**config.mk**
```make
export PLATFORM = asap7
export DESIGN_NAME = bit_serial_adder_flat
export DESIGN_NICKNAME = d
export VERILOG_FILES = /design/src/rtl/bit_serial_adder_if.sv /design/src/rtl/bit_serial_adder.sv /design/src/flat_wrapper.sv
export SDC_FILE = /design/constraint.sdc
export NUM_CORES = 1
export LEC_CHECK = 0
export ABC_CLOCK_PERIOD_IN_PS = 170
export BUFFER_PORTS_ARGS = -buffer_cell BUFx2_ASAP7_75t_R
export CORE_UTILIZATION = 50
export CORNER = BC
export DETAILED_ROUTE_END_ITERATION = 8
export GPL_ROUTABILITY_DRIVEN = 0
export PLACE_DENSITY = 0.74
export SLEW_MARGIN = 0
export SYNTH_ARGS = -nofsm -noshare
export SYNTH_HDL_FRONTEND = slang
export SYNTH_SLANG_ARGS = --single-unit
```
**constraint.sdc**
```tcl
# times in ps, capacitances in fF
create_clock -name clk -period 170 [get_ports clk]
set_input_delay 34 -clock clk [delete_from_list [all_inputs] [get_ports clk]]
set_output_delay 34 -clock clk [all_outputs]
set_load 10 [all_outputs]
```
**src/rtl/bit_serial_adder_if.sv**
```systemverilog
// Handshake and operand/result bundle for bit_serial_adder.
// BIT_SERIAL_ADDER_SUB_EN adds the sub select alongside the operands.
interface bit_serial_adder_if #(
   parameter int WIDTH = 8
);
   logic             start;
   logic [WIDTH-1:0] a;
   logic [WIDTH-1:0] b;
   logic             busy;
   logic             done;
   logic [WIDTH-1:0] sum;
   logic             cout;

`ifdef BIT_SERIAL_ADDER_SUB_EN
   logic             sub;

   modport master (output start, a, b, sub, input busy, done, sum, cout);
   modport slave  (input start, a, b, sub, output busy, done, sum, cout);
`else
   modport master (output start, a, b, input busy, done, sum, cout);
   modport slave  (input start, a, b, output busy, done, sum, cout);
`endif
endinterface

```
**src/rtl/bit_serial_adder.sv**
```systemverilog
// Bit-serial adder: one full-adder cell plus a registered carry, LSB first, start/done handshake.
// Optional macro BIT_SERIAL_ADDER_SUB_EN enables subtraction via bus.sub (two's complement).
module bit_serial_adder #(
   parameter int WIDTH = 8
) (
   input logic               clk,
   input logic               rst_n,
   bit_serial_adder_if.slave bus
);
   localparam int CW = $clog2(WIDTH + 1);

   localparam logic [1:0] IDLE  = 2'd0;
   localparam logic [1:0] SHIFT = 2'd1;
   localparam logic [1:0] DONE  = 2'd2;

   // Half-adder primitive, returns {carry, sum}
   function automatic logic [1:0] half_add(input logic x, input logic y);
      return {x & y, x ^ y};
   endfunction

   logic [1:0]       state_r;
   logic [WIDTH-1:0] sa_r;
   logic [WIDTH-1:0] sb_r;
   logic [WIDTH-1:0] sum_r;
   logic [CW-1:0]    cnt_r;
   logic             cy_r;
   logic             cout_r;
   logic             busy_r;
   logic             done_r;

   logic [1:0]       ha0_s;
   logic [1:0]       ha1_s;
   logic             fa_sum_s;
   logic             fa_cy_s;
   logic [WIDTH-1:0] sum_shift_s;
   logic [WIDTH-1:0] b_load_s;
   logic             cy_load_s;

   // Full-adder cell built from two half-adder stages and a carry OR
   always_comb begin
      ha0_s    = half_add(sa_r[0], sb_r[0]);
      ha1_s    = half_add(ha0_s[0], cy_r);
      fa_sum_s = ha1_s[0];
      fa_cy_s  = ha0_s[1] | ha1_s[1];
   end

   if (WIDTH == 1) begin : g_w1
      assign sum_shift_s = fa_sum_s;
   end else begin : g_wn
      assign sum_shift_s = {fa_sum_s, sum_r[WIDTH-1:1]};
   end

`ifdef BIT_SERIAL_ADDER_SUB_EN
   // Subtraction is a + ~b + 1: invert B and seed the carry
   assign b_load_s  = bus.sub ? ~bus.b : bus.b;
   assign cy_load_s = bus.sub;
`else
   assign b_load_s  = bus.b;
   assign cy_load_s = 1'b0;
`endif

   // Control FSM, operand shifters, carry and result registers
   always_ff @(posedge clk or negedge rst_n) begin
      if (!rst_n) begin
         state_r <= IDLE;
         sa_r    <= '0;
         sb_r    <= '0;
         sum_r   <= '0;
         cnt_r   <= '0;
         cy_r    <= 1'b0;
         cout_r  <= 1'b0;
         busy_r  <= 1'b0;
         done_r  <= 1'b0;
      end else begin
         case (state_r)
            IDLE: begin
               done_r <= 1'b0;
               if (bus.start) begin
                  sa_r    <= bus.a;
                  sb_r    <= b_load_s;
                  cy_r    <= cy_load_s;
                  cnt_r   <= '0;
                  busy_r  <= 1'b1;
                  state_r <= SHIFT;
               end
            end
            SHIFT: begin
               sa_r  <= sa_r >> 1;
               sb_r  <= sb_r >> 1;
               sum_r <= sum_shift_s;
               cy_r  <= fa_cy_s;
               cnt_r <= cnt_r + CW'(1);
               if (cnt_r == CW'(WIDTH - 1)) begin
                  cout_r  <= fa_cy_s;
                  done_r  <= 1'b1;
                  state_r <= DONE;
               end
            end
            DONE: begin
               done_r  <= 1'b0;
               busy_r  <= 1'b0;
               state_r <= IDLE;
            end
            default: begin
               done_r  <= 1'b0;
               busy_r  <= 1'b0;
               state_r <= IDLE;
            end
         endcase
      end
   end

   assign bus.busy = busy_r;
   assign bus.done = done_r;
   assign bus.sum  = sum_r;
   assign bus.cout = cout_r;
endmodule

```
**src/flat_wrapper.sv**
```systemverilog
// flat-port wrapper written by rule: the top's interface ports become plain ports
module bit_serial_adder_flat 
#(
   parameter int WIDTH = 8
)
  (clk, rst_n, bus_start, bus_a, bus_b, bus_busy, bus_done, bus_sum, bus_cout);
  bit_serial_adder_if #(.WIDTH(WIDTH)) bus_i ();
  input logic clk;
  input logic rst_n;
  input wire logic [$bits(bus_i.start)-1:0] bus_start;
  input wire logic [$bits(bus_i.a)-1:0] bus_a;
  input wire logic [$bits(bus_i.b)-1:0] bus_b;
  output wire logic [$bits(bus_i.busy)-1:0] bus_busy;
  output wire logic [$bits(bus_i.done)-1:0] bus_done;
  output wire logic [$bits(bus_i.sum)-1:0] bus_sum;
  output wire logic [$bits(bus_i.cout)-1:0] bus_cout;
  assign bus_i.start = bus_start;
  assign bus_i.a = bus_a;
  assign bus_i.b = bus_b;
  assign bus_busy = bus_i.busy;
  assign bus_done = bus_i.done;
  assign bus_sum = bus_i.sum;
  assign bus_cout = bus_i.cout;
  bit_serial_adder #(.WIDTH(WIDTH)) u_core (.clk(clk), .rst_n(rst_n), .bus(bus_i));
endmodule
```
==> flow_summary.ini, run 1 <==
[worst_setup_path]
path_max_fanout = 25
startpoint_type = flop
endpoint_kind = flop
critical_path_class = reg2reg
cp.arrival_ps = 190
critical_path_required_ps = 194

[final_layout]
final_common_cell = BUFx2
layout_common_cells = 36 x BUFx2, 34 x DFFASRHQNx1, 34 x TIEHIx1
final_cells = 286
post-route-util_pct = 63.6
syn_to_final_growth_pct = 19.8
multi_input_area_um2 = 9.58
ff_latch_area_um2 = 12.9
fillers = 285
nets = 255
n_antenna_cell = 0
drive_above_1_share_pct = 32.6

[floorplan]
die_h_um = 9.09
core_area_um2 = 47.4
die_w_um = 9.09
dieArea_um2 = 82.7
start_util_pct = 53.1
pin_count = 30
fp-row-count = 25

[route]
wire_per_inst_um = 1.49
drt-initial-drc-count = 58
wl_um = 427
vias = 1734
m2_length_um = 157
wl_m3_um = 208
first_pass_iters = 2
wl_m4_um = 45
via_per_inst = 6.06
drc_errors = 0
drtAntennaViolNets = 0

[clock_network]
cts_tree = built
clk_pin_slew_ps = 25
cts_hold_buf = 0
root_buffer = BUFx2
cts_resized = 0
cts_buffers = 5
h-tree-depth = 2
clock_sinks = 34
clk_latency_ps = 38
cts_buffer_depth = 2
postCtsSetupBuffers = 0

[synth]
syn-mean-instance-area_um2 = 0.145
netlist_top_cells_area = DFFASRHQNx1 51%, OR3x1 7.7%, AOI21x1 7.4%, OA211x2 6.5%, OA21x2 6.1%
netlist_area_um2 = 25.2
yosysTopAreaCell = DFFASRHQNx1
ys_warn_count = 1
yosysTopAreaCellShare_pct = 51.2
synth_cells = 173
synth-seq-cells = 34
yosysUniqueCellTypes = 25
ys_seq_area_share_pct = 51.2

[pwr]
pwr-share-clk_pct = 9.0
p_switching_uw = 751
peakVddDrop_uv = 9760
comb_power_share_pct = 56.7
p_int_mw = 1.02
switching_share_pct = 42.4
p_seq_share_pct = 34.3
powerDensity_nw_per_um2 = 58800
p_leak_nw = 13.4

[timing]
slew_headroom_pct = 65.7
hold_viol = 0
max_slew.worst_pin.slew_ps = 110
period_share_pct = 97.8
setup_tns_ps = 0
fmax_mhz = 6010
fin_crit_ps = 166
rsz0062_at_grt = no
finalClockSkew_ps = 3.73
holdWs_ps = 9.53
setup_viol = 0
slew_violations = 0

[grt]
grt_max_degree = 35
grt_usage_pct = 6.92
grt_pass1_vias = 1579
grt_overflow = 0
grt_first_pass_wirelength_um = 706

[placed_design]
dp_hpwl_um = 303
dpl.cell_count = 278
port_buffers = 29

[run_status]
status = finished clean

[min_path]
hold_class = in2async

[job]
maxCapViolations = 0
## state kept, by name, summed over array words and instances (netlist names)
name / count
u_core.bus.done: 1
u_core.bus.cout: 1
u_core.bus.sum: 8
u_core.state_r: 2
u_core.sb_r: 8
u_core.cnt_r: 4
u_core.bus.busy: 1
u_core.cy_r: 1
u_core.sa_r: 8
## worst paths after layout
path / depth (start not counted) / startpoint / slack, ps / to
worst min register to register: 1 / u_core.cy_r / 39 / u_core.cy_r
max in group asynchronous: 1 / rst_n / 134 / u_core.bus.done
min in group clk: 4 / bus_a[5] / 19 / u_core.sa_r[5]
worst max-delay path: 4 / u_core.state_r[0] / 4 / u_core.sa_r[4]
worst max register to register: 4 / u_core.state_r[0] / 4 / u_core.sa_r[4]
worst min-delay path: 1 / rst_n / 10 / u_core.sb_r[4]
## cells in the mapped netlist (all sizes together)
| library cell | n |
|---|---|
| AND2 | 2 |
| AND3 | 3 |
| AO21 | 6 |
| AO22 | 1 |
| AO32 | 1 |
| AOI21 | 16 |
| BUF | 11 |
| DFFASRHQN | 34 |
| FA | 1 |
| INV | 35 |
| NAND2 | 2 |
| NOR2 | 3 |
| OA21 | 15 |
| OA211 | 14 |
| OAI21 | 2 |
| OAI22 | 1 |
| OR2 | 2 |
| OR3 | 22 |
| TIEHI | 1 |
| XNOR2 | 1 |
## power groups by stage
stage | combinational, mW | clock [mW] | sequential [mW]
after detailed placement | 1.01 | 0 | 0.618
after floorplan | 0.921 | 0 | 0.602
final | 1.00 | 0.159 | 0.608
after global routing | 1.04 | 0.169 | 0.615
after global placement | 0.996 | 0 | 0.617
after CTS | 1.01 | 0.161 | 0.608
## kinds of logic (layout without fill, tap and decap cells)
kind of cell / after synthesis / in the layout / synth area share (%)
fa+ha+maj: 1 / 1 / 0.812
simple gates: 34 / 34 / 12.1
other cells: 1 / 34 / 0.174
compound gates: 56 / 56 / 24.6
flops: 34 / 34 / 51.2
buf+inv: 46 / 76 / 10.5
xor+xnor: 1 / 1 / 0.638
## stage by stage
stage	setup slack, ps	cell area, µm²	total power [mW]
after floorplan	19.4	26.6	1.52
after global placement	12.2	29.6	1.61
after detailed placement	12.0	29.6	1.63
after CTS	7.57	30.1	1.78
after global routing	2.41	30.1	1.83
final	3.71	30.1	1.77
## critical path: stages, from the launching register on
cell and delay, ps:
DFFASRHQNx1 60, BUFx6f 26, OR3x1 24, OA211x2 28, AOI21x1 10
## metal layers
metal,share of wire [%],global-route usage (%)
M3,49,13.5
M4,11,2.84
M7,0,0
M5,3.5,2.54
M6,0,0
M2,37,15.1
## layout make-up
type                    instances  share of cell area (%)
well taps                      50                    4.84
repair buffers                 33                    8.37
flip-flops and latches         34                    42.8
multi-input cells              92                    31.8
inverters                      35                    5.37
clock inverters                 1                   0.242
clock buffers                   7                    1.69
tie cells                      34                    4.93
Note: power is estimated with default switching activity, not from simulation.
==> run 2, diff against run 1 <==
--- a/config.mk
+++ b/config.mk
@@ -11,6 +11,7 @@
 export CORNER = BC
 export DETAILED_ROUTE_END_ITERATION = 8
 export GPL_ROUTABILITY_DRIVEN = 0
+export GPL_TIMING_DRIVEN = 0
 export PLACE_DENSITY = 0.74
 export SLEW_MARGIN = 0
 export SYNTH_ARGS = -nofsm -noshare
==> flow_summary.ini, run 2 (synthesized netlist as in run 1, its figures left out) <==
[grt]
gr-usage-m3_pct = 13.5
grtUsagem2_pct = 15.5
grt_first_pass_wirelength_um = 715
grt_max_degree = 35
grt_overflow = 0
grt_pass1_vias = 1644
top_usage_layer = M2
grtUsagem4_pct = 3.00
grt_usage_pct = 6.99

[timing]
rsz0062_at_grt = no
hold_viol = 0
finalClockSkew_ps = 2.71
period_share_pct = 97.4
setup_tns_ps = 0
setup_viol = 0
fin_crit_ps = 166
fmax_mhz = 6040
slew_violations = 0
slew_headroom_pct = 63.6
max_slew.worst_pin.slew_ps = 117

[worst_setup_path]
path_max_fanout = 10
critical_path_class = reg2reg
startpoint_type = flop
critical_path_required_ps = 194
cp.arrival_ps = 189
endpoint_kind = flop

[final_layout]
n_antenna_cell = 0
final_cells = 290
layout_common_cells = 37 x BUFx2, 34 x DFFASRHQNx1, 34 x TIEHIx1
nets = 261
post-route-util_pct = 64.6
drive_above_1_share_pct = 33.8
final_cell_area_um2 = 30.6
syn_to_final_growth_pct = 21.8
final_common_cell = BUFx2

[floorplan]
dieArea_um2 = 82.7
fp-row-count = 25
pin_count = 30
start_util_pct = 53.1
die_w_um = 9.09
die_h_um = 9.09
core_area_um2 = 47.4

[pwr]
p_int_mw = 1.06
switching_share_pct = 41.4
p_total_mw = 1.80
p_seq_share_pct = 33.4
powerDensity_nw_per_um2 = 58800
peakVddDrop_uv = 9310
comb_power_share_pct = 57.9
p_leak_nw = 14.0
p_switching_uw = 746
pwr-share-clk_pct = 8.7

[route]
wl_um = 421
wl_m4_um = 41
drt-initial-drc-count = 24
via_per_inst = 5.87
drtAntennaViolNets = 0
m2_length_um = 162
wl_m3_um = 202
drc_errors = 0
wire_per_inst_um = 1.45
first_pass_iters = 3
vias = 1703

[clock_network]
cts_tree = built
cts_hold_buf = 0
clock_sinks = 34
root_buffer = BUFx2
clk_pin_slew_ps = 22
postCtsSetupBuffers = 0
h-tree-depth = 2
cts_resized = 0
cts_buffer_depth = 2
cts_buffers = 5
clk_latency_ps = 36

[job]
maxCapViolations = 0

[placed_design]
port_buffers = 28
dpl.cell_count = 284
dp_hpwl_um = 314
place_area_um2 = 30.1

[run_status]
status = finished clean

[min_path]
hold_class = in2async
[run 2: changes by cell type in the layout (fill, tap and decap cells not counted), sizes merged]
cell / change
INV: -1
BUF: +5
[run 2: routing by layer]
| metal | part of all wire, % | vias to the layer above |
|---|---|---|
| M1 | - | 668 |
| M2 | 38 | 941 |
| M3 | 48 | 76 |
| M4 | 9.7 | 18 |
| M5 | 3.3 | 0 |
| M6 | 0 | 0 |
| M7 | 0 | - |
[run 2: metrics by stage]
stage | worst slack [ps] | hold slack (ps)
5_1_grt | 0.222 | 13.6
6_report | 4.37 | 9.92
4_1_cts | 4.93 | 14.4
3_5_place_dp | 8.50 | 38.7
3_3_place_gp | 8.84 | 38.8
2_1_floorplan | 19.4 | 17.1
[run 2: final timing paths]
path	start	end	slack, ps	cells past startpoint
setup / recovery	u_core.state_r[1]	u_core.sb_r[1]	4	5
hold / removal	rst_n	u_core.sb_r[6]	10	1
setup reg to reg	u_core.state_r[1]	u_core.sb_r[1]	4	5
hold reg to reg	u_core.sa_r[1]	u_core.sa_r[1]	39	1
max in group asynchronous	rst_n	u_core.bus.sum[2]	131	1
min in group clk	bus_b[3]	u_core.sb_r[3]	21	4
[run 2: cell type report]
class	count	area (µm²)
fillers	281	16.8
flip-flops and latches	34	12.9
multi-input cells	92	9.58
repair buffers	28	2.04
inverters	35	1.62
tie cells	34	1.49
well taps	50	1.46
plain buffers	11	1.02
clock buffers	6	0.539
[run 2: worst max-delay path: stages (launching register included)]
cell         delay (ps)
DFFASRHQNx1          49
BUFx3                25
OA21x2               22
BUFx6f               18
OA211x2              27
AOI21x1              10
[run 2: power groups by stage]
stage | Sequential, mW | Combinational [mW] | Clock, mW
6_report | 0.602 | 1.04 | 0.157
5_1_grt | 0.611 | 1.09 | 0.169
4_1_cts | 0.603 | 1.05 | 0.161
3_5_place_dp | 0.613 | 1.05 | 0
3_3_place_gp | 0.611 | 1.04 | 0
2_1_floorplan | 0.602 | 0.921 | 0
==> run 3, diff against run 2 <==
--- a/config.mk
+++ b/config.mk
@@ -7,6 +7,7 @@
 export LEC_CHECK = 0
 export ABC_CLOCK_PERIOD_IN_PS = 170
 export BUFFER_PORTS_ARGS = -buffer_cell BUFx2_ASAP7_75t_R
+export CORE_ASPECT_RATIO = 1.75
 export CORE_UTILIZATION = 50
 export CORNER = BC
 export DETAILED_ROUTE_END_ITERATION = 8
==> flow_summary.ini, run 3 (synthesized netlist as in run 1, its figures left out) <==
[final_layout]
final_cells = 310
layout_common_cells = 38 x BUFx2, 34 x DFFASRHQNx1, 34 x TIEHIx1
n_antenna_cell = 0
multi_input_area_um2 = 9.58
drive_above_1_share_pct = 34.3
final_common_cell = BUFx2
syn_to_final_growth_pct = 25.1
ff_latch_area_um2 = 12.9
fillers = 299
nets = 261

[timing]
slew_headroom_pct = 62.6
slew_violations = 0
setup_viol = 0
fin_crit_ps = 164
setup_tns_ps = 0
period_share_pct = 96.6
fmax_mhz = 6090
max_slew.worst_pin.slew_ps = 120
rsz0062_at_grt = no
finalClockSkew_ps = 3.30
hold_viol = 0

[worst_setup_path]
startpoint_type = flop
critical_path_class = reg2reg
cp.arrival_ps = 188
path_max_fanout = 10
r2r_slack_ps = 6
critical_path_required_ps = 194
endpoint_kind = flop

[floorplan]
core_area_um2 = 48.6
start_util_pct = 51.8
die_w_um = 7.36
dieArea_um2 = 83.8
die_h_um = 11.4
pin_count = 30
fp-row-count = 34

[clock_network]
cts_buffers = 5
cts_hold_buf = 0
cts_resized = 0
root_buffer = BUFx2
h-tree-depth = 2
cts_buffer_depth = 2
cts_tree = built
clock_sinks = 34
postCtsSetupBuffers = 0
clk_pin_slew_ps = 23
clk_latency_ps = 38

[route]
via_per_inst = 5.60
first_pass_iters = 2
wl_m3_um = 236
wl_m4_um = 36
drt-initial-drc-count = 53
drc_errors = 0
wire_per_inst_um = 1.46
drtAntennaViolNets = 0
vias = 1737
wl_um = 453
m2_length_um = 158

[job]
maxCapViolations = 0

[placed_design]
dp_hpwl_um = 331
dpl.cell_count = 302
port_buffers = 28

[pwr]
p_total_mw = 1.87
p_leak_nw = 14.3
powerDensity_nw_per_um2 = 59300
peakVddDrop_uv = 21000

[grt]
grt_overflow = 0
grt_max_degree = 35
grt_pass1_vias = 1673
grt_first_pass_wirelength_um = 748
grt_usage_pct = 7.19

[min_path]
hold_class = in2async

[run_status]
status = finished clean
[run 3: changes by cell type in the layout (fill, tap and decap cells not counted), sizes merged]
cell | before | now
BUF | 45 | 47
[run 3: where the power goes]
part,internal (mW),total (mW),switching (mW),leakage (nW)
clock network,0.113,0.212,0.0996,0.641
logic,0.480,1.05,0.571,9.66
registers,0.510,0.604,0.0943,3.97
[run 3: metal layers]
layer  vias up  track usage [%]  part of all wire, %
M6           0                0                    0
M3          91             14.9                   52
M7           -                0                    0
M5           0             3.12                  4.9
M2         955             14.8                   35
M4          21             2.34                  7.9
M1         670                -                    -
[run 3: layout make-up]
type	count	area share [%]
multi-input combinational	92	30.4
tap	68	6.30
sequential	34	41.0
timing repair buffer	28	6.49
tie	34	4.73
clock buffer	8	2.69
buffer	11	3.24
inverter	35	5.14
[run 3: critical path, stage by stage (launching register included)]
cell and delay (ps):
DFFASRHQNx1 45, BUFx6f 18, INVx6 7, OA21x2 23, BUFx6f 18, OA211x2 27, AOI21x1 9
[run 3: final timing paths]
| kind | start | end | cells after the start |
|---|---|---|---|
| hold reg to reg | u_core.sa_r[6] | u_core.sa_r[6] | 1 |
| setup / recovery | u_core.state_r[0] | u_core.sb_r[2] | 6 |
| max in group asynchronous | rst_n | u_core.bus.sum[4] | 1 |
| setup reg to reg | u_core.state_r[0] | u_core.sb_r[2] | 6 |
| hold / removal | rst_n | u_core.sa_r[4] | 1 |
| min in group clk | bus_b[4] | u_core.sb_r[4] | 4 |
[run 3: stage by stage]
stage	setup WS, ps	utilization [%]	area, µm²	hold slack (ps)
floorplan	19.4	-	26.6	17.1
global placement	10.6	63.0	30.6	38.8
detailed placement	10.5	63.0	30.6	38.7
CTS	6.74	64.8	31.5	13.3
global route	2.68	64.8	31.5	13.8
finish	5.83	64.8	31.5	9.64
